File: config.mk
export PLATFORM = asap7
export DESIGN_NAME = hack_cpu_ctrl
export DESIGN_NICKNAME = d
export VERILOG_FILES = /design/src/rtl/hack_cpu_ctrl_pkg.sv /design/src/rtl/hack_cpu_ctrl_jump_cond.sv /design/src/rtl/hack_cpu_ctrl.sv
export SDC_FILE = /design/constraint.sdc
export NUM_CORES = 1
export LEC_CHECK = 0
export ABC_AREA = 0
export BUFFER_PORTS_ARGS = -buffer_cell BUFx2_ASAP7_75t_R
export CAP_MARGIN = 20
export CORE_MARGIN = 1.5
export CORE_UTILIZATION = 60
export CORNER = TC
export CTS_CLUSTER_SIZE = 28
export DETAILED_ROUTE_END_ITERATION = 8
export HOLD_SLACK_MARGIN = 8.0
export PLACE_DENSITY = 0.88
export SKIP_LAST_GASP = 1
export SYNTH_ARGS = -nofsm -noshare
export SYNTH_HDL_FRONTEND = slang
export SYNTH_SLANG_ARGS = --single-unit
File: constraint.sdc
# times in ps, capacitances in fF
create_clock -name clk -period 588 [get_ports clk]
set_input_delay 0 -clock clk [delete_from_list [all_inputs] [get_ports clk]]
set_output_delay 0 -clock clk [all_outputs]
set_load 2 [all_outputs]
File: src/rtl/hack_cpu_ctrl_pkg.sv
// hack_cpu_ctrl_pkg
//   Shared definitions for the Hack CPU control core:
//   - controller state encoding
//   - instruction-register field positions (C-flag, a-bit, comp, dest, jump)
//   - dest/jump bit names and a small field-extraction helper
package hack_cpu_ctrl_pkg;

    typedef enum logic [2:0] {
        ST_FETCH  = 3'd0,
        ST_DECODE = 3'd1,
        ST_MREAD  = 3'd2,
        ST_EXEC   = 3'd3,
        ST_MWRITE = 3'd4
    } state_t;

    // Instruction word layout (16-bit Hack encoding)
    localparam int CI_BIT  = 15;   // 1 = C-instruction
    localparam int IGN_HI  = 14;   // bits 14:13 carry no meaning
    localparam int IGN_LO  = 13;
    localparam int A_BIT   = 12;   // y operand: 0 = A, 1 = M
    localparam int COMP_HI = 11;   // {zx,nx,zy,ny,f,no}
    localparam int COMP_LO = 6;
    localparam int DEST_A  = 5;
    localparam int DEST_D  = 4;
    localparam int DEST_M  = 3;
    localparam int JUMP_HI = 2;
    localparam int JUMP_LO = 0;

    // Jump bit names inside the 3-bit jump field
    localparam int J_LT = 2;
    localparam int J_EQ = 1;
    localparam int J_GT = 0;

    function automatic logic [5:0] comp_field(input logic [15:0] ir);
        return ir[COMP_HI:COMP_LO];
    endfunction

endpackage

File: src/rtl/hack_cpu_ctrl_jump_cond.sv
// hack_cpu_ctrl_jump_cond
//   Combinational jump decision from the instruction jump field and ALU flags.
// Ports:
//   j     in  3  jump field {lt, eq, gt}
//   zr    in  1  result is zero
//   ng    in  1  result is negative
//   take  out 1  branch to the target address
module hack_cpu_ctrl_jump_cond
    import hack_cpu_ctrl_pkg::*;
(
    input  logic [2:0] j,
    input  logic       zr,
    input  logic       ng,
    output logic       take
);

    assign take = (j[J_LT] & ng) | (j[J_EQ] & zr) | (j[J_GT] & ~ng & ~zr);

endmodule

File: src/rtl/hack_cpu_ctrl.sv
// hack_cpu_ctrl
//   Multi-cycle control core of the 16-bit Hack CPU. Fetches and decodes
//   instructions, drives the external ALU (control bits and operands), writes
//   results to A/D/M and resolves jumps. Owns A, D and PC.
// Ports:
//   clk, rst_n                      clock, asynchronous active-low reset
//   imem_req/addr/ack/data          instruction fetch handshake (addr = PC)
//   dmem_req/we/addr/wdata/ack/rdata data access handshake (addr = A before the instruction)
//   alu_x, alu_y, alu_ctl           registered ALU operands and {zx,nx,zy,ny,f,no}
//   alu_out, alu_zr, alu_ng         combinational ALU result and flags
//   reg_a, reg_d                    A and D registers for observation
module hack_cpu_ctrl
    import hack_cpu_ctrl_pkg::*;
#(
    parameter int ADDR_W   = 15,
    parameter int DATA_W   = 16,
    parameter int RESET_PC = 0
) (
    input  logic              clk,
    input  logic              rst_n,
    output logic              imem_req,
    output logic [ADDR_W-1:0] imem_addr,
    input  logic              imem_ack,
    input  logic [DATA_W-1:0] imem_data,
    output logic              dmem_req,
    output logic              dmem_we,
    output logic [ADDR_W-1:0] dmem_addr,
    output logic [DATA_W-1:0] dmem_wdata,
    input  logic              dmem_ack,
    input  logic [DATA_W-1:0] dmem_rdata,
    output logic [DATA_W-1:0] alu_x,
    output logic [DATA_W-1:0] alu_y,
    output logic [5:0]        alu_ctl,
    input  logic [DATA_W-1:0] alu_out,
    input  logic              alu_zr,
    input  logic              alu_ng,
    output logic [DATA_W-1:0] reg_a,
    output logic [DATA_W-1:0] reg_d
);

    state_t            state;
    logic [ADDR_W-1:0] pc_q;
    logic [DATA_W-1:0] a_q;
    logic [DATA_W-1:0] d_q;
    logic [DATA_W-1:0] ir_q;
    logic [ADDR_W-1:0] addr_q;     // A as it was at decode: data address and jump target
    logic [5:0]        alu_ctl_q;
    logic [DATA_W-1:0] alu_x_q;
    logic [DATA_W-1:0] alu_y_q;    // A operand, or the M value latched by MREAD
    logic [DATA_W-1:0] r_q;
    logic              zr_q;
    logic              ng_q;
    logic              imem_req_q;
    logic              dmem_req_q;
    logic              dmem_we_q;

    logic [ADDR_W-1:0] pc_inc;
    logic              zr_sel;
    logic              ng_sel;
    logic              take;
    logic              unused_ir_bits;

    assign pc_inc = pc_q + ADDR_W'(1);

    // In EXEC the live ALU flags decide the jump; after an MWRITE the flags
    // latched in EXEC are used because the ALU inputs are no longer meaningful.
    assign zr_sel = (state == ST_EXEC) ? alu_zr : zr_q;
    assign ng_sel = (state == ST_EXEC) ? alu_ng : ng_q;

    hack_cpu_ctrl_jump_cond u_jump_cond (
        .j    (ir_q[JUMP_HI:JUMP_LO]),
        .zr   (zr_sel),
        .ng   (ng_sel),
        .take (take)
    );

    // imem_req_q resets high so the first fetch request appears in the first
    // cycle after reset release; gating with rst_n keeps every request low
    // while reset is held and drops it the instant reset is asserted.
    assign imem_req   = imem_req_q & rst_n;
    assign dmem_req   = dmem_req_q & rst_n;
    assign dmem_we    = dmem_we_q  & rst_n;
    assign imem_addr  = pc_q;
    assign dmem_addr  = addr_q;
    assign dmem_wdata = r_q;
    assign alu_x      = alu_x_q;
    assign alu_y      = alu_y_q;
    assign alu_ctl    = alu_ctl_q;
    assign reg_a      = a_q;
    assign reg_d      = d_q;

    assign unused_ir_bits = ^ir_q[IGN_HI:IGN_LO];

    always_ff @(posedge clk or negedge rst_n) begin
        if (!rst_n) begin
            state      <= ST_FETCH;
            pc_q       <= ADDR_W'(RESET_PC);
            a_q        <= '0;
            d_q        <= '0;
            ir_q       <= '0;
            addr_q     <= '0;
            alu_ctl_q  <= '0;
            alu_x_q    <= '0;
            alu_y_q    <= '0;
            r_q        <= '0;
            zr_q       <= 1'b0;
            ng_q       <= 1'b0;
            imem_req_q <= 1'b1;
            dmem_req_q <= 1'b0;
            dmem_we_q  <= 1'b0;
        end else begin
            case (state)
                ST_FETCH: begin
                    if (imem_ack) begin
                        ir_q       <= imem_data;
                        imem_req_q <= 1'b0;
                        state      <= ST_DECODE;
                    end
                end

                ST_DECODE: begin
                    // Capture operands and the pre-instruction A now, so later
                    // A writes cannot disturb the data address or jump target.
                    addr_q    <= a_q[ADDR_W-1:0];
                    alu_ctl_q <= comp_field(ir_q);
                    alu_x_q   <= d_q;
                    alu_y_q   <= a_q;
                    if (!ir_q[CI_BIT]) begin
                        a_q        <= ir_q;
                        pc_q       <= pc_inc;
                        imem_req_q <= 1'b1;
                        state      <= ST_FETCH;
                    end else if (ir_q[A_BIT]) begin
                        dmem_req_q <= 1'b1;
                        dmem_we_q  <= 1'b0;
                        state      <= ST_MREAD;
                    end else begin
                        state <= ST_EXEC;
                    end
                end

                ST_MREAD: begin
                    if (dmem_ack) begin
                        alu_y_q    <= dmem_rdata;
                        dmem_req_q <= 1'b0;
                        state      <= ST_EXEC;
                    end
                end

                ST_EXEC: begin
                    r_q  <= alu_out;
                    zr_q <= alu_zr;
                    ng_q <= alu_ng;
                    if (ir_q[DEST_D]) d_q <= alu_out;
                    if (ir_q[DEST_A]) a_q <= alu_out;
                    if (ir_q[DEST_M]) begin
                        dmem_req_q <= 1'b1;
                        dmem_we_q  <= 1'b1;
                        state      <= ST_MWRITE;
                    end else begin
                        pc_q       <= take ? addr_q : pc_inc;
                        imem_req_q <= 1'b1;
                        state      <= ST_FETCH;
                    end
                end

                ST_MWRITE: begin
                    if (dmem_ack) begin
                        dmem_req_q <= 1'b0;
                        dmem_we_q  <= 1'b0;
                        pc_q       <= take ? addr_q : pc_inc;
                        imem_req_q <= 1'b1;
                        state      <= ST_FETCH;
                    end
                end

                default: begin
                    state      <= ST_FETCH;
                    imem_req_q <= 1'b1;
                    dmem_req_q <= 1'b0;
                    dmem_we_q  <= 1'b0;
                end
            endcase
        end
    end

endmodule

File: asap7_excerpts/config.mk
# Excerpt of asap7/config.mk
# A value set with ?= is a default, which the design's own settings replace.
export DONT_USE_CELLS          = *x1p*_ASAP7* *xp*_ASAP7*
export DONT_USE_CELLS          += SDF* ICG*
export PLACE_DENSITY ?= 0.60
export MIN_ROUTING_LAYER       ?= M2
export MIN_CLK_ROUTING_LAYER   ?= M4
export MAX_ROUTING_LAYER       ?= M7
File: asap7_excerpts/tech.lef
# Excerpt of asap7/lef/asap7_tech_1x_201209.lef
LAYER M2
  TYPE ROUTING ;
  DIRECTION HORIZONTAL ;
  WIDTH 0.018 ;
  PITCH 0.045 0.036 ;
END M2
LAYER M3
  TYPE ROUTING ;
  DIRECTION VERTICAL ;
  PITCH 0.036 ;
  WIDTH 0.018 ;
END M3
LAYER M4
  TYPE ROUTING ;
  DIRECTION HORIZONTAL ;
  PITCH 0.048 ;
  WIDTH 0.024 ;
END M4
LAYER M5
  TYPE ROUTING ;
  DIRECTION VERTICAL ;
  PITCH 0.048 ;
  WIDTH 0.024 ;
END M5
LAYER M6
  TYPE ROUTING ;
  DIRECTION HORIZONTAL ;
  PITCH 0.064 ;
  WIDTH 0.032 ;
END M6
LAYER M7
  TYPE ROUTING ;
  DIRECTION VERTICAL ;
  PITCH 0.064 ;
  WIDTH 0.032 ;
  TYPE ROUTING ;
  DIRECTION VERTICAL ;
END M7
# Excerpt of asap7/lef/asap7sc7p5t_28_R_1x_220121a.lef
SITE asap7sc7p5t
  CLASS CORE ;
  SIZE 0.054 BY 0.270 ;
END asap7sc7p5t
File: asap7_excerpts/setRC.tcl
# Excerpt of asap7/setRC.tcl
# Resistance in kohm and capacitance in fF, per um of wire. Final timing uses extracted values instead.
set_layer_rc -layer M2 -resistance 4.62311E-02 -capacitance 1.84542E-01
set_layer_rc -layer M3 -resistance 3.63251E-02 -capacitance 1.53955E-01
set_layer_rc -layer M4 -resistance 2.03083E-02 -capacitance 1.89434E-01
set_layer_rc -layer M5 -resistance 1.93005E-02 -capacitance 1.71593E-01
set_layer_rc -layer M6 -resistance 1.18619E-02 -capacitance 1.76146E-01
set_layer_rc -layer M7 -resistance 1.25311E-02 -capacitance 1.47030E-01
set_wire_rc -signal -resistance 3.23151E-02 -capacitance 1.73323E-01
set_wire_rc -clock -resistance 5.13971E-02 -capacitance 1.44549E-01
File: asap7_excerpts/cells.lib
/* Excerpt of the cell library that the flow read, with its values unchanged. It holds, for a
   selection of cell families, the type with the most instances after synthesis (run 1). It also
   covers part of the worst setup path after layout (run 1). Delay tables are given for some arcs of
   that path, cut to the rows and columns near its slews and loads. All files have the units and
   conditions of the first. Other cells, attributes and tables are omitted. */
/* asap7/lib/NLDM/asap7sc7p5t_AO_RVT_TT_nldm_211120.lib.gz */
library (asap7sc7p5t_AO_RVT_TT_nldm_211120) {
  delay_model : table_lookup;
  capacitive_load_unit (1,ff);
  leakage_power_unit : "1pW";
  time_unit : "1ps";
  voltage_unit : "1V";
  input_threshold_pct_fall : 50;
  input_threshold_pct_rise : 50;
  nom_temperature : 25;
  nom_voltage : 0.7;
  output_threshold_pct_fall : 50;
  output_threshold_pct_rise : 50;
  slew_lower_threshold_pct_fall : 10;
  slew_lower_threshold_pct_rise : 10;
  slew_upper_threshold_pct_fall : 90;
  slew_upper_threshold_pct_rise : 90;
  operating_conditions (PVT_0P7V_25C) {
    process : 1;
    temperature : 25;
    voltage : 0.7;
  }
  lu_table_template (delay_template_7x7_x1) {
    variable_1 : input_net_transition;
    variable_2 : total_output_net_capacitance;
  }
  cell (AO21x1_ASAP7_75t_R) {
    area : 0.08748;
    leakage_power () {
      value : 121.333;
    }
    pin (Y) {
      direction : output;
      function : "(A1 * A2) + (B)";
      timing () {
        related_pin : "A2";
        timing_sense : positive_unate;
        timing_type : combinational;
        cell_rise (delay_template_7x7_x1) {
          index_1 ("10, 20");
          index_2 ("0.72, 1.44");
          values ( \
            "18.3292, 21.6238", \
            "21.2231, 24.5057" \
          );
        }
      }
    }
    pin (A1) {
      direction : input;
      capacitance : 0.556025;
      rise_capacitance : 0.556025;
      fall_capacitance : 0.547479;
    }
    pin (A2) {
      direction : input;
      capacitance : 0.57002;
      rise_capacitance : 0.57002;
      fall_capacitance : 0.56961;
    }
    pin (B) {
      direction : input;
      capacitance : 0.570737;
      rise_capacitance : 0.56451;
      fall_capacitance : 0.570737;
    }
  }
}
/* asap7/lib/NLDM/asap7sc7p5t_INVBUF_RVT_TT_nldm_220122.lib.gz */
library (asap7sc7p5t_INVBUF_RVT_TT_nldm_211120) {
  lu_table_template (delay_template_7x7_x1) {
    variable_1 : input_net_transition;
    variable_2 : total_output_net_capacitance;
  }
  cell (BUFx3_ASAP7_75t_R) {
    area : 0.08748;
    pin (Y) {
      direction : output;
      function : "A";
      timing () {
        related_pin : "A";
        timing_sense : positive_unate;
        timing_type : combinational;
        cell_rise (delay_template_7x7_x1) {
          index_1 ("40, 80, 160");
          index_2 ("23.04, 46.08");
          values ( \
            "55.5787, 85.9752", \
            "62.842, 93.3083", \
            "72.6131, 103.187" \
          );
        }
      }
    }
    pin (A) {
      direction : input;
      capacitance : 0.62959;
      rise_capacitance : 0.62959;
      fall_capacitance : 0.629566;
    }
  }
  cell (INVx1_ASAP7_75t_R) {
    area : 0.04374;
    leakage_power () {
      value : 51.1588;
    }
    pin (Y) {
      direction : output;
      function : "!A";
    }
    pin (A) {
      direction : input;
      capacitance : 0.619928;
      rise_capacitance : 0.619928;
      fall_capacitance : 0.619647;
    }
  }
}
/* asap7/lib/NLDM/asap7sc7p5t_OA_RVT_TT_nldm_211120.lib.gz */
library (asap7sc7p5t_OA_RVT_TT_nldm_211120) {
  lu_table_template (delay_template_7x7_x1) {
    variable_1 : input_net_transition;
    variable_2 : total_output_net_capacitance;
  }
  cell (OA211x2_ASAP7_75t_R) {
    area : 0.11664;
    pin (Y) {
      direction : output;
      function : "(A1 * B * C) + (A2 * B * C)";
      timing () {
        related_pin : "A2";
        timing_sense : positive_unate;
        timing_type : combinational;
        cell_rise (delay_template_7x7_x1) {
          index_1 ("80, 160, 320");
          index_2 ("11.52, 23.04, 46.08");
          values ( \
            "67.0652, 90.2958, 135.911", \
            "77.6609, 101.165, 146.851", \
            "91.3359, 114.407, 160.049" \
          );
        }
      }
    }
    pin (A1) {
      direction : input;
      capacitance : 0.488092;
      rise_capacitance : 0.483123;
      fall_capacitance : 0.488092;
    }
    pin (A2) {
      direction : input;
      capacitance : 0.516908;
      rise_capacitance : 0.516651;
      fall_capacitance : 0.516908;
    }
    pin (B) {
      direction : input;
      capacitance : 0.393812;
      rise_capacitance : 0.393812;
      fall_capacitance : 0.387549;
    }
    pin (C) {
      direction : input;
      capacitance : 0.404454;
      rise_capacitance : 0.404454;
      fall_capacitance : 0.395856;
    }
  }
}
/* asap7/lib/NLDM/asap7sc7p5t_SEQ_RVT_TT_nldm_220123.lib */
library (asap7sc7p5t_SEQ_RVT_TT_nldm_220123) {
  lu_table_template (delay_template_7x7) {
    variable_1 : input_net_transition;
    variable_2 : total_output_net_capacitance;
  }
  cell (DFFASRHQNx1_ASAP7_75t_R) {
    area : 0.37908;
    leakage_power () {
      value : 288.555;
    }
    pin (QN) {
      direction : output;
      function : "IQN";
      timing () {
        related_pin : "CLK";
        timing_sense : non_unate;
        timing_type : rising_edge;
        cell_rise (delay_template_7x7) {
          index_1 ("10, 20, 40");
          index_2 ("2.88, 5.76, 11.52");
          values ( \
            "66.7304, 80.8384, 105.117", \
            "70.0939, 84.197, 108.496", \
            "75.668, 89.7751, 114.05" \
          );
        }
      }
    }
    pin (CLK) {
      direction : input;
      capacitance : 0.462899;
      rise_capacitance : 0.462899;
      fall_capacitance : 0.461096;
    }
    pin (D) {
      direction : input;
      capacitance : 0.561679;
      rise_capacitance : 0.561679;
      fall_capacitance : 0.558755;
    }
    pin (RESETN) {
      direction : input;
      capacitance : 0.73979;
      rise_capacitance : 0.73979;
      fall_capacitance : 0.737324;
    }
    pin (SETN) {
      direction : input;
      capacitance : 1.07945;
      rise_capacitance : 1.07724;
      fall_capacitance : 1.07945;
    }
    ff (IQN,IQNN) {
      clear : "!SETN";
      clocked_on : "CLK";
      next_state : "!D";
      preset : "!RESETN";
    }
  }
}
/* asap7/lib/NLDM/asap7sc7p5t_SIMPLE_RVT_TT_nldm_211120.lib.gz */
library (asap7sc7p5t_SIMPLE_RVT_TT_nldm_211120) {
  lu_table_template (delay_template_7x7_x1) {
    variable_1 : input_net_transition;
    variable_2 : total_output_net_capacitance;
  }
  cell (NAND2x1_ASAP7_75t_R) {
    area : 0.08748;
    leakage_power () {
      value : 91.2355;
    }
    pin (Y) {
      direction : output;
      function : "(!A) + (!B)";
      timing () {
        related_pin : "B";
        timing_sense : negative_unate;
        timing_type : combinational;
        cell_rise (delay_template_7x7_x1) {
          index_1 ("20, 40, 80, 160");
          index_2 ("5.76, 11.52");
          values ( \
            "34.1504, 57.0868", \
            "41.8162, 64.6018", \
            "55.8825, 79.3889", \
            "77.1194, 108.249" \
          );
        }
      }
    }
    pin (A) {
      direction : input;
      capacitance : 0.990183;
      rise_capacitance : 0.990183;
      fall_capacitance : 0.953971;
    }
    pin (B) {
      direction : input;
      capacitance : 0.990331;
      rise_capacitance : 0.988843;
      fall_capacitance : 0.990331;
    }
  }
  cell (NOR2x2_ASAP7_75t_R) {
    area : 0.1458;
    pin (Y) {
      direction : output;
      function : "(!A * !B)";
      timing () {
        related_pin : "B";
        timing_sense : negative_unate;
        timing_type : combinational;
        cell_fall (delay_template_7x7_x1) {
          index_1 ("80, 160");
          index_2 ("2.88, 5.76, 11.52");
          values ( \
            "26.1443, 35.2838, 48.8873", \
            "35.0518, 47.4939, 66.1956" \
          );
        }
      }
    }
    pin (A) {
      direction : input;
      capacitance : 1.93079;
      rise_capacitance : 1.86264;
      fall_capacitance : 1.93079;
    }
    pin (B) {
      direction : input;
      capacitance : 2.05083;
      rise_capacitance : 2.05083;
      fall_capacitance : 2.04352;
    }
  }
  cell (OR2x2_ASAP7_75t_R) {
    area : 0.08748;
    pin (Y) {
      direction : output;
      function : "(A) + (B)";
      timing () {
        related_pin : "B";
        timing_sense : positive_unate;
        timing_type : combinational;
        cell_rise (delay_template_7x7_x1) {
          index_1 ("80, 160, 320");
          index_2 ("1.44, 2.88");
          values ( \
            "36.1369, 39.7059", \
            "46.4171, 50.254", \
            "60.1183, 64.5641" \
          );
        }
      }
    }
    pin (A) {
      direction : input;
      capacitance : 0.506717;
      rise_capacitance : 0.495458;
      fall_capacitance : 0.506717;
    }
    pin (B) {
      direction : input;
      capacitance : 0.520764;
      rise_capacitance : 0.520764;
      fall_capacitance : 0.519559;
    }
  }
  cell (OR3x1_ASAP7_75t_R) {
    area : 0.08748;
    leakage_power () {
      value : 98.7865;
    }
    pin (Y) {
      direction : output;
      function : "(A) + (B) + (C)";
    }
    pin (A) {
      direction : input;
      capacitance : 0.591509;
      rise_capacitance : 0.591509;
      fall_capacitance : 0.589412;
    }
    pin (B) {
      direction : input;
      capacitance : 0.553062;
      rise_capacitance : 0.541743;
      fall_capacitance : 0.553062;
    }
    pin (C) {
      direction : input;
      capacitance : 0.553348;
      rise_capacitance : 0.540973;
      fall_capacitance : 0.553348;
    }
  }
}
Yosys cells after proc, flatten, opt, wreduce, memory -nomap -nowiden
Index checks and enable logic that the tools add are counted.
- register bits: 140
- output and inout bits: 119
- input bits: 54
- equality and inequality tests: 14
- multiplexer cells: 32
- add/subtract/negate cells: 1
- bitwise operators: 14
- reduce and logical (&&, ||, !) cells: 15
- operators by type and width (operator ; count):
    $pmux W16 S2 ; 2
    $mux W15 ; 4
    $mux W16 ; 3
    $pmux W15 S3 ; 1
    $ne A2 B2 Y1 const B ; 9
    $add A15 B1 Y15 const B ; 1
    $pmux W3 S5 ; 1
    $reduce_and A5 Y1 ; 3
    $mux W1 ; 13
    $mux W3 ; 4
    $pmux W1 S4 ; 2
    $and A1 B1 Y1 ; 7
    $eq A3 B2 Y1 const B ; 2
    $reduce_and A2 Y1 ; 3
    $reduce_and A3 Y1 ; 2
    $not A1 Y1 ; 5
    $pmux W1 S5 ; 1
    $reduce_and A4 Y1 ; 1
    $reduce_bool A2 Y1 ; 2
    $reduce_or A2 Y1 ; 2
    $eq A3 B1 Y1 const B ; 1
    $eq A3 B3 Y1 const B ; 1
    $logic_not A3 Y1 ; 1
    $reduce_bool A3 Y1 ; 1
    3 further kinds ; 4

Longest topological paths before layout
Gate-level depths: netlist (run 1).
- word-level depth: 9
- mapped depth: 9
- gate-level depth less buffers: 6

Hierarchy
From an unflattened synthesis (run 1), not the netlist that was laid out.
- cell total of the unflattened synthesis: 694
- area total of the unflattened synthesis: 101.273 sq um
- by module, submodules not included (module ; cells each ; area an instance (sq um) ; instances ; seq. area each (sq um)):
    hack_cpu_ctrl ; 691 ; 100.937 ; 1 ; 53.071
    hack_cpu_ctrl_jump_cond ; 3 ; 0.335 ; 1 ; 0.000

Worst setup path after synthesis (run 1)
No wires, ideal clock.
- path type: register -> register
- from: register pc_q[3] (netlist: imem_addr[3])
- to: register pc_q[14] (netlist: imem_addr[14])
- library setup time: 8.5 ps
- arrival time: 328.7 ps
- stages on the path, launching flop included: 7
- clock period less this slack: 337.2 ps
- path slack: 250.8 ps
- data required time: 579.5 ps
- path through: DFFASRHQNx1 > OR5x1 > OR4x2 > OR3x2 > OR4x1 > AO21x1 > OA211x2
- cells in the longest elaborated chain, start to end: 4
- elaborated cells on any way between the ends: 6
- classes of those cells: add/sub: 1; mux: 5
- ends and longest elaborated chain (what ; line ; RTL):
    from (decl) ; hack_cpu_ctrl.sv:42 ; logic [ADDR_W-1:0] pc_q;
    from (signal assigned) ; hack_cpu_ctrl.sv:97 ; pc_q <= ADDR_W'(RESET_PC);
    from (signal assigned) ; hack_cpu_ctrl.sv:130 ; pc_q <= pc_inc;
    from (signal assigned) ; hack_cpu_ctrl.sv:161 ; pc_q <= take ? addr_q : pc_inc;
    $add A15 B1 Y15 (*) ; hack_cpu_ctrl.sv:63 ; assign pc_inc = pc_q + ADDR_W'(1);
    $mux W15 ; hack_cpu_ctrl.sv:161, hack_cpu_ctrl.sv:171 ;
    $mux W15, on equally long branches ; hack_cpu_ctrl.sv:168, hack_cpu_ctrl.sv:156 ;
    $pmux W15 S3 (*) ; hack_cpu_ctrl.sv:112 ; case (state)
Mark *: on every way between the ends. The rest lies on a longest branch, timed or not. The select of a mux whose other input is x is not followed.
A chain may end at the register's enable or synchronous reset.

Worst setup path after layout (run 1)
- from: register state[0]
- to: register pc_q[2] (netlist: imem_addr[2])
- cells in the longest elaborated chain, start to end: 9
- elaborated cells on any way between the ends: 22
- classes of those cells: eq/ne: 6; mux: 6; bitwise: 8; reduce/logical: 2
- ends and longest elaborated chain (what ; line ; RTL):
    from (decl) ; hack_cpu_ctrl.sv:41 ; state_t state;
    from (signal assigned) ; hack_cpu_ctrl.sv:96 ; state <= ST_FETCH;
    from (signal assigned) ; hack_cpu_ctrl.sv:117 ; state <= ST_DECODE;
    from (signal assigned) ; hack_cpu_ctrl.sv:132 ; state <= ST_FETCH;
    $eq A3 B2 Y1 ; hack_cpu_ctrl.sv:67, hack_cpu_ctrl.sv:68, hack_cpu_ctrl.sv:112 ;
    $mux W1 ; -- ;
    $not A1 Y1 ; hack_cpu_ctrl_jump_cond.sv:17 ; assign take = (j[J_LT] & ng) | (j[J_EQ] & zr) | (j[J_GT] & ~ng & ~zr);
    $and A1 B1 Y1 (2 in a row) ; hack_cpu_ctrl_jump_cond.sv:17 ;
    $or A1 B1 Y1 ; hack_cpu_ctrl_jump_cond.sv:17 ;
    $mux W15 ; hack_cpu_ctrl.sv:161, hack_cpu_ctrl.sv:171 ;
    $mux W15, on equally long branches ; hack_cpu_ctrl.sv:168, hack_cpu_ctrl.sv:156 ;
    $pmux W15 S3 ; hack_cpu_ctrl.sv:112 ;
    to (signal assigned) ; hack_cpu_ctrl.sv:130 ;
    to (signal assigned) ; hack_cpu_ctrl.sv:161 ;
    to (signal assigned) ; hack_cpu_ctrl.sv:171 ; pc_q <= take ? addr_q : pc_inc;
Parallel ways exist; a longest one is shown, timed or not. The select of a mux whose other input is x is not followed.

Use of the excerpt's cells after synthesis (run 1)
- instances and area (library cell ; count ; area (sq um)):
    DFFASRHQNx1 ; 140 ; 53.071
    INVx1 ; 130 ; 5.686
    OR3x1 ; 58 ; 5.074
    AO21x1 ; 57 ; 4.986
    NAND2x1 ; 50 ; 4.374
    OA211x2 ; 41 ; 4.782
    OR2x2 ; 7 ; 0.612
    NOR2x2 ; 1 ; 0.146
    BUFx3 ; 1 ; 0.087
    types not in the excerpt (18) ; 218 ; 21.535
    all cells ; 703 ; 100.354

Cell delays on the worst setup path of the routed design (run 1)
Extracted parasitics: loads include the wires, and delays are computed at the effective capacitance, not at the whole load.
- path type: register -> register
- clock arrival at the launching flip-flop: 86.0 ps
- arcs (library cell ; pins ; transitions ; input wire delay (ps) ; input transition (ps) ; fanout ; load capacitance (fF) ; cell delay (ps)):
    DFFASRHQNx1 ; CLK to QN ; rise to rise ; 0.0 ; 16.6 ; 5 ; 3.87 ; 73.6
    BUFx3 ; A to Y ; rise to rise ; 0.4 ; 49.0 ; 37 ; 28.69 ; 59.8
    NOR2x2 ; B to Y ; rise to fall ; 2.0 ; 96.8 ; 8 ; 6.77 ; 40.2
    NAND2x1 ; B to Y ; fall to rise ; 0.6 ; 49.3 ; 9 ; 9.67 ; 60.2
    OA211x2 ; A2 to Y ; rise to rise ; 0.7 ; 115.7 ; 29 ; 21.17 ; 87.2
    OR2x2 ; B to Y ; rise to rise ; 7.4 ; 110.5 ; 1 ; 0.64 ; 38.0
    AO21x1 ; A2 to Y ; rise to rise ; 0.0 ; 11.2 ; 1 ; 0.53 ; 17.8
    OA211x2 ; B to Y ; rise to rise ; 0.0 ; 11.2 ; 1 ; 0.67 ; 26.2
- arrival time: 500.2 ps
- data required time: 652.4 ps
- path slack: 152.2 ps

==> results of run 1 <==
==> synthesized netlist by cell type, types with 2 or more instances <==
cell type,instances
AND3x1,9
INVx1,130
BUFx2,40
NOR2x1,38
AND4x1,3
OAI21x1,18
OR3x1,58
OA211x2,41
OR5x1,2
DFFASRHQNx1,140
OA21x2,43
NAND2x1,50
AO32x1,3
AO22x1,4
AOI21x1,36
OR2x2,7
AO21x1,57
AOI211x1,2
AND2x2,10
OR4x1,5
==> worst max-delay path, stage by stage, from the launching register on <==
cell and delay, ps:
DFFASRHQNx1 74, BUFx3 60, NOR2x2 40, NAND2x1 60, OA211x2 87, OR2x2 38, AO21x1 18, OA211x2 26
==> power groups by stage <==
stage | clock [W] | sequential, W | combinational [W]
floorplan | 0 | 0.000556 | 0.000611
global placement | 0 | 0.000582 | 0.000770
detailed placement | 0 | 0.000584 | 0.000780
CTS | 0.000277 | 0.000579 | 0.000863
global route | 0.000289 | 0.000594 | 0.000941
finish | 0.000284 | 0.000591 | 0.000915
==> cells by family after synthesis <==
logic type / Yosys count
AOI/OAI and AO/OA: 206
and+or+nand+nor: 185
buffers and inverters: 171
DFF: 140
other: 1
==> area by class of cell <==
type | instances | share of cell area
Sequential cell | 140 | 0.372
Multi-Input combinational cell | 391 | 0.271
Timing Repair Buffer | 422 | 0.218
Tie cell | 140 | 0.0430
Inverter | 130 | 0.0399
Clock buffer | 25 | 0.0321
Tap cell | 94 | 0.0192
Clock inverter | 7 | 0.00430
==> worst paths after layout <==
path / startpoint / end / slack, ps / cells after the start
max: state[0] / imem_addr[2] / 152 / 7
min: rst_n / ir_q[11] / 4 / 5
max reg2reg: state[0] / imem_addr[2] / 152 / 7
min reg2reg: alu_y[8] / alu_y[8] / 58 / 1
max in group asynchronous: rst_n / imem_addr[8] / 428 / 6
min in group clk: dmem_rdata[8] / alu_y[8] / 12 / 7
==> state kept, by name, indices dropped and copies added (netlist names) <==
register / cells
alu_ctl: 6
alu_x: 16
alu_y: 16
dmem_addr: 15
dmem_req_q: 1
dmem_wdata: 16
dmem_we_q: 1
imem_addr: 15
imem_req_q: 1
ir_q: 16
ng_q: 1
reg_a: 16
reg_d: 16
state: 3
zr_q: 1
==> placed cells by master, fill, tap and decap left out, drive strengths merged <==
cell type / netlist / routed
OR2: 7 / 7
NAND2: 50 / 50
TIEHI: 1 / 140
AOI21: 36 / 36
OR3: 59 / 59
AND3: 9 / 9
OAI21: 18 / 18
AO32: 3 / 3
AND4: 3 / 3
AO22: 4 / 4
AO222: 1 / 1
OR5: 2 / 2
OA21: 43 / 43
AO211: 1 / 1
AOI211: 2 / 2
NOR2: 39 / 39
INV: 130 / 137
OA211: 41 / 41
AND2: 10 / 10
DFFASRHQN: 140 / 140
BUF: 41 / 447
OR4: 6 / 6
AO21: 57 / 57
==> per-layer routing <==
layer	GRT usage	vias up
M1	-	3241
M2	0.318	5101
M3	0.332	1387
M4	0.0525	265
M5	0.0724	2
M6	0	0
M7	0	-
==> metrics by stage <==
stage,power [W],util,setup slack (ps)
6_report,0.00179,0.870,152
5_1_grt,0.00182,0.870,153
4_1_cts,0.00172,0.861,173
3_5_place_dp,0.00136,0.730,182
3_3_place_gp,0.00135,0.730,189
2_1_floorplan,0.00117,-,251
==> repair_timing <==
action                                  4_1_cts  5_1_grt
hold buffers                                222       18
hold endpoints to repair                    187       12
endpoints found under the setup margin        0        0
==> out/results.ini, run 1 <==
[synth]
synthXorXnorAreaFrac = 0
syn_inst = 703
synth_ff_type = DFFASRHQNx1
synthArstFlopShare = 1.00
synth_area_sq_um = 100
synth_area_leaders = DFFASRHQNx1 53%, INVx1 5.7%, OR3x1 5.1%, AO21x1 5.0%, OA211x2 4.8%
synth_seq_cells = 140
synth_fa_ha_area_frac = 0
synth_comb_area_leader = compound AO/OA/AOI/OAI gates
synth_top_area_cell = DFFASRHQNx1
yosys_warnings = 1
ys_types = 27
syn_area_per_cell_sq_um = 0.143
yosys.area_share.simple = 0.164
yosysSeqAreaShare = 0.529
synth-compound-area-share = 0.220
synth_top_cell_area_share = 0.529

[power]
p_per_area_nw_per_um2 = 12600
clock_power_share = 0.159
switching_share = 0.410
leakagePower_nw = 103
peakVddDrop_mv = 4.26
p_comb_frac = 0.511
p_int_w = 0.00106
pwr-share-seq = 0.330
power_switching_w = 0.000734

[flow_run]
cap_violations = 0

[route]
vias = 9996
first_pass_iters = 6
drt_iter0_drc = 430
dr_wl_m4_um = 601
wl_m3_um = 1770
avgViaCountPerCell = 7.41
drc = 0
final_antenna_net_count = 0
wl_per_cell_um = 2.59
wirelength_um = 3490
drt-m2-wl_um = 842

[sta]
finalHoldViolCount = 0
rsz0062_at_grt = false
max_freq_mhz = 2290
max_slew_margin = 0.448
clock_skew_ps = 6.65
min_period_ps = 436
setup_violations = 0
finalCritPeriodShare = 0.741
report.final.slew_viol_count = 0
whs_ps = 3.61
tightest_slew_ps = 177
tns_ps = 0

[clock_tree]
cts_setup_buffers = 0
cts_tree = built
htreeDepth = 4
clk_path_buf_depth = 2
clk_latency_ps = 87
numClockSinks = 140
cts_root_buffer = BUFx4
numCtsBuffers = 17
clk_pin_slew_worst_paths_ps = 19
cts_resized = 0

[layout]
layout.nets = 1296
layout.cells.non_filler = 1349
final_area_sq_um = 142
multi_input_area_sq_um = 38.5
register_area_sq_um = 53.1
drive_gt1_frac = 0.446
antenna_cells = 0
area_growth_pct = 42.0
n_fill_cell = 538

[grt]
overflow = 0
grt_pass1_vias = 8750
grt_max_degree = 65
grt_usage = 0.158
grt_pass1_wl_um = 4920

[placement]
io_buffers = 172
gp_congestion = 0.604
place_area_sq_um = 120
placed_cells = 1076
dpl.hpwl_um = 1860

[worst_setup_path]
critPathMaxFanout = 37
crit_type = reg -> reg
crit_path_start_kind = flop
required_ps = 652
crit_arrival_ps = 500
end_kind = flop

[floorplanning]
core-area_sq_um = 164
die-width_um = 15.9
io_pins = 173
die_area_sq_um = 254
row_count = 47
die_height_um = 15.9
initial_core_util = 0.613

[worst_hold_path]
worstHoldPathType = in -> async

[status]
status = complete, no violations

(Power assumes the default switching activity.)
==> run 2: changes to the inputs <==
--- a/config.mk
+++ b/config.mk
@@ -9,12 +9,12 @@
 export BUFFER_PORTS_ARGS = -buffer_cell BUFx2_ASAP7_75t_R
 export CAP_MARGIN = 20
 export CORE_MARGIN = 1.5
-export CORE_UTILIZATION = 60
+export CORE_UTILIZATION = 56
 export CORNER = TC
 export CTS_CLUSTER_SIZE = 28
 export DETAILED_ROUTE_END_ITERATION = 8
 export HOLD_SLACK_MARGIN = 8.0
-export PLACE_DENSITY = 0.88
+export PLACE_DENSITY = 0.83
 export SKIP_LAST_GASP = 1
 export SYNTH_ARGS = -nofsm -noshare
 export SYNTH_HDL_FRONTEND = slang
==> constraint.sdc (replaced) <==
# times in ps, capacitances in fF
create_clock -name clk -period 430 [get_ports clk]
set_input_delay 0 -clock clk [delete_from_list [all_inputs] [get_ports clk]]
set_output_delay 0 -clock clk [all_outputs]
set_load 2 [all_outputs]
==> run 2 against run 1 <==
Against the previous run: sequential power rose by 36%; count of clock-buffer cells in the layout fell by 4; setup slack got worse by 97 ps; final cell count shrank 0.52%; core utilization shrank 6.7 points; fmax is 16% higher; critical path depth down 1; global-route usage fell by 2.0 points.
==> out/results.ini, run 2 (synthesized netlist as in run 1, its figures left out) <==
[worst_setup_path]
crit_path_frequent_cell = AND2x2
cp_top_family = simple AND/OR/NAND/NOR gates
path_cells = AND2x2, AND2x2, AO222x2, AND2x2, AO22x1, OR3x1
critPathMaxFanout = 16
crit_arrival_ps = 450
slowest_stage = DFFASRHQNx1
crit_type = reg -> reg
critical-path-max-stage-delay_ps = 104
required_ps = 505
crit_path_start_kind = flop
end_kind = flop
cp_num_buf_inv = 0

[route]
final_antenna_net_count = 0
drc = 0
vias = 9253
drt_iter0_drc = 316
wl_m3_um = 1630
avgViaCountPerCell = 6.89
first_pass_iters = 4
wl_per_cell_um = 2.30
drt-m2-wl_um = 828
dr_wl_m4_um = 426
wirelength_um = 3080

[sta]
tns_ps = 0
max_freq_mhz = 2670
finalHoldViolCount = 0
rsz0062_at_grt = false
max_slew_margin = 0.280
clock_skew_ps = 6.27
min_period_ps = 375
finalCritPeriodShare = 0.872
setup_violations = 0
tightest_slew_ps = 230
report.final.slew_viol_count = 0

[placement]
place_area_sq_um = 120
dpl.hpwl_um = 1860
io_buffers = 172
gp_congestion = 0.614

[layout]
register_area_sq_um = 53.1
final_area_sq_um = 142
n_fill_cell = 700
antenna_cells = 0
layout_common_cells = 401 x BUFx2, 140 x DFFASRHQNx1, 140 x TIEHIx1
layout.nets = 1288
multi_input_area_sq_um = 38.5
area_growth_pct = 41.3
final_common_cell = BUFx2
drive_gt1_frac = 0.441

[clock_tree]
clk_pin_slew_worst_paths_ps = 16
cts_tree = built
htreeDepth = 4
numCtsBuffers = 17
numClockSinks = 140
cts_resized = 0
clk_path_buf_depth = 2
clk_latency_ps = 85
cts_root_buffer = BUFx4

[worst_hold_path]
worstHoldPathType = in -> reg

[power]
p_per_area_nw_per_um2 = 16700
leakagePower_nw = 102
peakVddDrop_mv = 6.66

[floorplanning]
io_pins = 173
die-width_um = 16.4
core-area_sq_um = 176
die_area_sq_um = 269
die_height_um = 16.4
initial_core_util = 0.569
row_count = 49

[grt]
grt_pass1_vias = 8342
grt_pass1_wl_um = 4570
grt_usage = 0.138
overflow = 0
grt_max_degree = 50

[flow_run]
cap_violations = 0

[status]
status = complete, no violations

-- run 2: worst paths after layout --
check | startpoint | endpoint | slack, ps | cells after the start
max | state[2] | imem_addr[1] | 55 | 6
min | dmem_rdata[6] | alu_y[6] | 10 | 7
min reg2reg | alu_y[1] | alu_y[1] | 58 | 1
min in group asynchronous | rst_n | reg_d[13] | 16 | 6
max reg2reg | state[2] | imem_addr[1] | 55 | 6
max in group asynchronous | rst_n | imem_req_q | 287 | 5
-- run 2: report_power, final --
| part | internal (W) | leakage, nW | total, W | switching (W) |
|---|---|---|---|---|
| sequential | 0.000644 | 24.5 | 0.000801 | 0.000157 |
| clock | 0.000208 | 7.03 | 0.000365 | 0.000157 |
| combinational | 0.000564 | 70.4 | 0.00121 | 0.000641 |
-- run 2: worst reg2reg max path, stage delays in order, from the launching register on --
cell,delay (ps)
DFFASRHQNx1,104
AND2x2,46
AND2x2,45
AO222x2,77
AND2x2,38
AO22x1,26
OR3x1,30
-- run 2: area by class of cell --
type,count,area share
tap,98,0.0202
clock inverter,8,0.00504
timing repair buffer,414,0.216
multi-input combinational,391,0.272
clock buffer,21,0.0293
sequential,140,0.374
inverter,130,0.0401
tie,140,0.0432
-- run 2: through the flow --
| stage | power [W] | cells | hold WS (ps) | utilization | setup slack, ps |
|---|---|---|---|---|---|
| after floorplan | 0.00160 | 842 | -26.7 | - | 92.8 |
| after global placement | 0.00186 | 1082 | 24.5 | 0.680 | 72.5 |
| after detailed placement | 0.00187 | 1082 | 24.8 | 0.680 | 70.4 |
| after CTS | 0.00232 | 1334 | -13.7 | 0.799 | 65.7 |
| after global routing | 0.00243 | 1342 | 8.29 | 0.803 | 44.6 |
| final | 0.00237 | 1342 | 10.3 | 0.803 | 55.1 |
-- run 2: timing repair --
item | CTS | global route
setup buffers | 0 | 0
hold endpoints to repair | 166 | 8
hold buffers | 223 | 7
-- run 2: per-layer routing --
| layer | up-vias | share of wire | global-route usage |
|---|---|---|---|
| M7 | - | 0 | 0 |
| M6 | 0 | 0 | 0 |
| M5 | 0 | 0.064 | 0.0506 |
| M4 | 200 | 0.14 | 0.0393 |
| M3 | 983 | 0.53 | 0.303 |
| M2 | 4848 | 0.27 | 0.280 |
| M1 | 3222 | - | - |
==> run 3: changes to the inputs <==
--- a/config.mk
+++ b/config.mk
@@ -9,12 +9,12 @@
 export BUFFER_PORTS_ARGS = -buffer_cell BUFx2_ASAP7_75t_R
 export CAP_MARGIN = 20
 export CORE_MARGIN = 1.5
-export CORE_UTILIZATION = 56
+export CORE_UTILIZATION = 50
 export CORNER = TC
 export CTS_CLUSTER_SIZE = 28
 export DETAILED_ROUTE_END_ITERATION = 8
 export HOLD_SLACK_MARGIN = 8.0
-export PLACE_DENSITY = 0.83
+export PLACE_DENSITY = 0.82
 export SKIP_LAST_GASP = 1
 export SYNTH_ARGS = -nofsm -noshare
 export SYNTH_HDL_FRONTEND = slang
==> constraint.sdc (replaced) <==
# times in ps, capacitances in fF
create_clock -name clk -period 310 [get_ports clk]
set_input_delay 0 -clock clk [delete_from_list [all_inputs] [get_ports clk]]
set_output_delay 0 -clock clk [all_outputs]
set_load 2 [all_outputs]
==> run 3 against run 2 <==
Against the previous run: the flow now finishes with violations (negative setup slack); count of clock-buffer cells in the layout decreased by 2; sequential cell count stayed put; critical path depth unchanged; core utilization shrank 5.7 points; die area is 9.8% higher; critical endpoint is now imem_addr[14]; combinational power increased by 53%; register-to-register slack worse by 60 ps; clock power increased by 40%; final cell count rose by 4.8%; global-route usage is 1.0 points lower; sequential power is 35% higher; clock skew grew 0.97 ps.
==> out/results.ini, run 3 (synthesized netlist as in run 1, its figures left out) <==
[sta]
report.final.slew_viol_count = 0
max_slew_margin = 0.508
fin_ws_ps = -4.69
max_freq_mhz = 3180
finalCritPeriodShare = 1.02
finalHoldViolCount = 0
setup_violations = 4
whs_ps = 9.77
tightest_slew_ps = 158
rsz0062_at_grt = true
clock_skew_ps = 7.24
min_period_ps = 315

[placement]
gp_congestion = 0.593
placed_cells = 1114
dpl.hpwl_um = 1900
pre_cts_ws_ps = -8.66
io_buffers = 172

[grt]
grt_usage = 0.128
grt_pass1_wl_um = 4800
overflow = 0
grt_pass1_vias = 8840
grt_max_degree = 61

[power]
p_total_w = 0.00344
peakVddDrop_mv = 7.67
leakagePower_nw = 112
p_per_area_nw_per_um2 = 23200

[route]
dr_wl_m4_um = 466
top_layer = M5
avgViaCountPerCell = 6.82
wirelength_um = 3240
drt_iter0_drc = 300
drc = 0
first_pass_iters = 4
vias = 9593
wl_m3_um = 1700
wl_per_cell_um = 2.30
drt-m2-wl_um = 874
final_antenna_net_count = 0

[clock_tree]
clk_pin_slew_worst_paths_ps = 15
cts_root_buffer = BUFx4
clk_path_buf_depth = 2
numCtsBuffers = 17
numClockSinks = 140
cts_tree = built
htreeDepth = 4
clk_latency_ps = 86

[layout]
layout.cells.non_filler = 1406
layout.nets = 1343
register_area_sq_um = 53.1
drive_gt1_frac = 0.472
final_common_cell = BUFx2
layout_common_cells = 410 x BUFx2, 140 x DFFASRHQNx1, 140 x TIEHIx1
n_fill_cell = 798
multi_input_area_sq_um = 39.1
final_core_util = 0.746
antenna_cells = 0
area_growth_pct = 47.7

[worst_setup_path]
required_ps = 386
crit_path_start_kind = flop
crit_arrival_ps = 390
reg2reg_slack_ps = -5
end_kind = flop
r2r_end = imem_addr[14]
critPathMaxFanout = 4
r2r-start = imem_addr[4]
crit_type = reg -> reg
r2r_cells = 6

[status]
violations = negative setup slack
status = complete, but fails checks

[worst_hold_path]
hp-start = dmem_rdata[7]
worstHoldPathType = in -> reg
whs_path_depth = 7
hold_end = alu_y[7]

[floorplanning]
die_height_um = 17.2
die_area_sq_um = 295
row_count = 52
initial_core_util = 0.505
io_pins = 173
die-width_um = 17.2
core-area_sq_um = 199

[flow_run]
cap_violations = 0

[run 3: cell count changes in the layout (fill, tap and decap cells not counted), sizes merged]
cell	before	now
AO222	1	2
AO21	57	58
BUF	435	486
INV	138	141
CKINVDC	0	2
[run 3: critical path, cell delays in order, from the launching register on]
cell and delay (ps):
DFFASRHQNx1 68, OR5x1 50, OR4x2 50, OR3x2 42, OR4x1 40, AO21x1 22, OA211x2 34
[run 3: worst max-delay path by stage]
stage	startpoint	end	cells past startpoint
after global routing	imem_addr[3]	imem_addr[14]	6
after CTS	state[2]	imem_addr[14]	8
after detailed placement	state[2]	imem_addr[8]	7
final	imem_addr[4]	imem_addr[14]	6
after global placement	state[2]	imem_addr[8]	7
after floorplan	imem_addr[3]	imem_addr[14]	6
[run 3: layer usage]
layer	global-route usage	vias up
M1	-	3342
M2	0.250	5003
M3	0.281	1042
M4	0.0359	206
M5	0.0540	0
M6	0	0
M7	0	-
[run 3: area by class of cell]
| class | instances | area share |
|---|---|---|
| Clock buffer | 19 | 0.0246 |
| Sequential cell | 140 | 0.358 |
| Tie cell | 140 | 0.0413 |
| Multi-Input combinational cell | 393 | 0.264 |
| Inverter | 130 | 0.0385 |
| Clock inverter | 13 | 0.0117 |
| Tap cell | 104 | 0.0205 |
| Timing Repair Buffer | 467 | 0.242 |
[run 3: metrics by stage]
step,instance area (sq um),setup TNS (ps)
final,148,-5.90
after floorplan,107,-46.3
after global routing,148,-66.7
after CTS,146,-3.11
after global placement,123,-90.2
after detailed placement,123,-179
[run 3: what timing repair did]
action                                  CTS  global route
hold buffers                            232             4
endpoints found under the hold margin   183             4
endpoints found under the setup margin   38            40
gates resized for setup                   1            12
setup buffers                             9             8
cloned                                    1             6
pin swaps                                 1            26
[run 3: where the power goes]
group	switching (W)	internal, W
Clock	0.000244	0.000267
Sequential	0.000189	0.000892
Combinational	0.000958	0.000889
Total	0.00139	0.00205
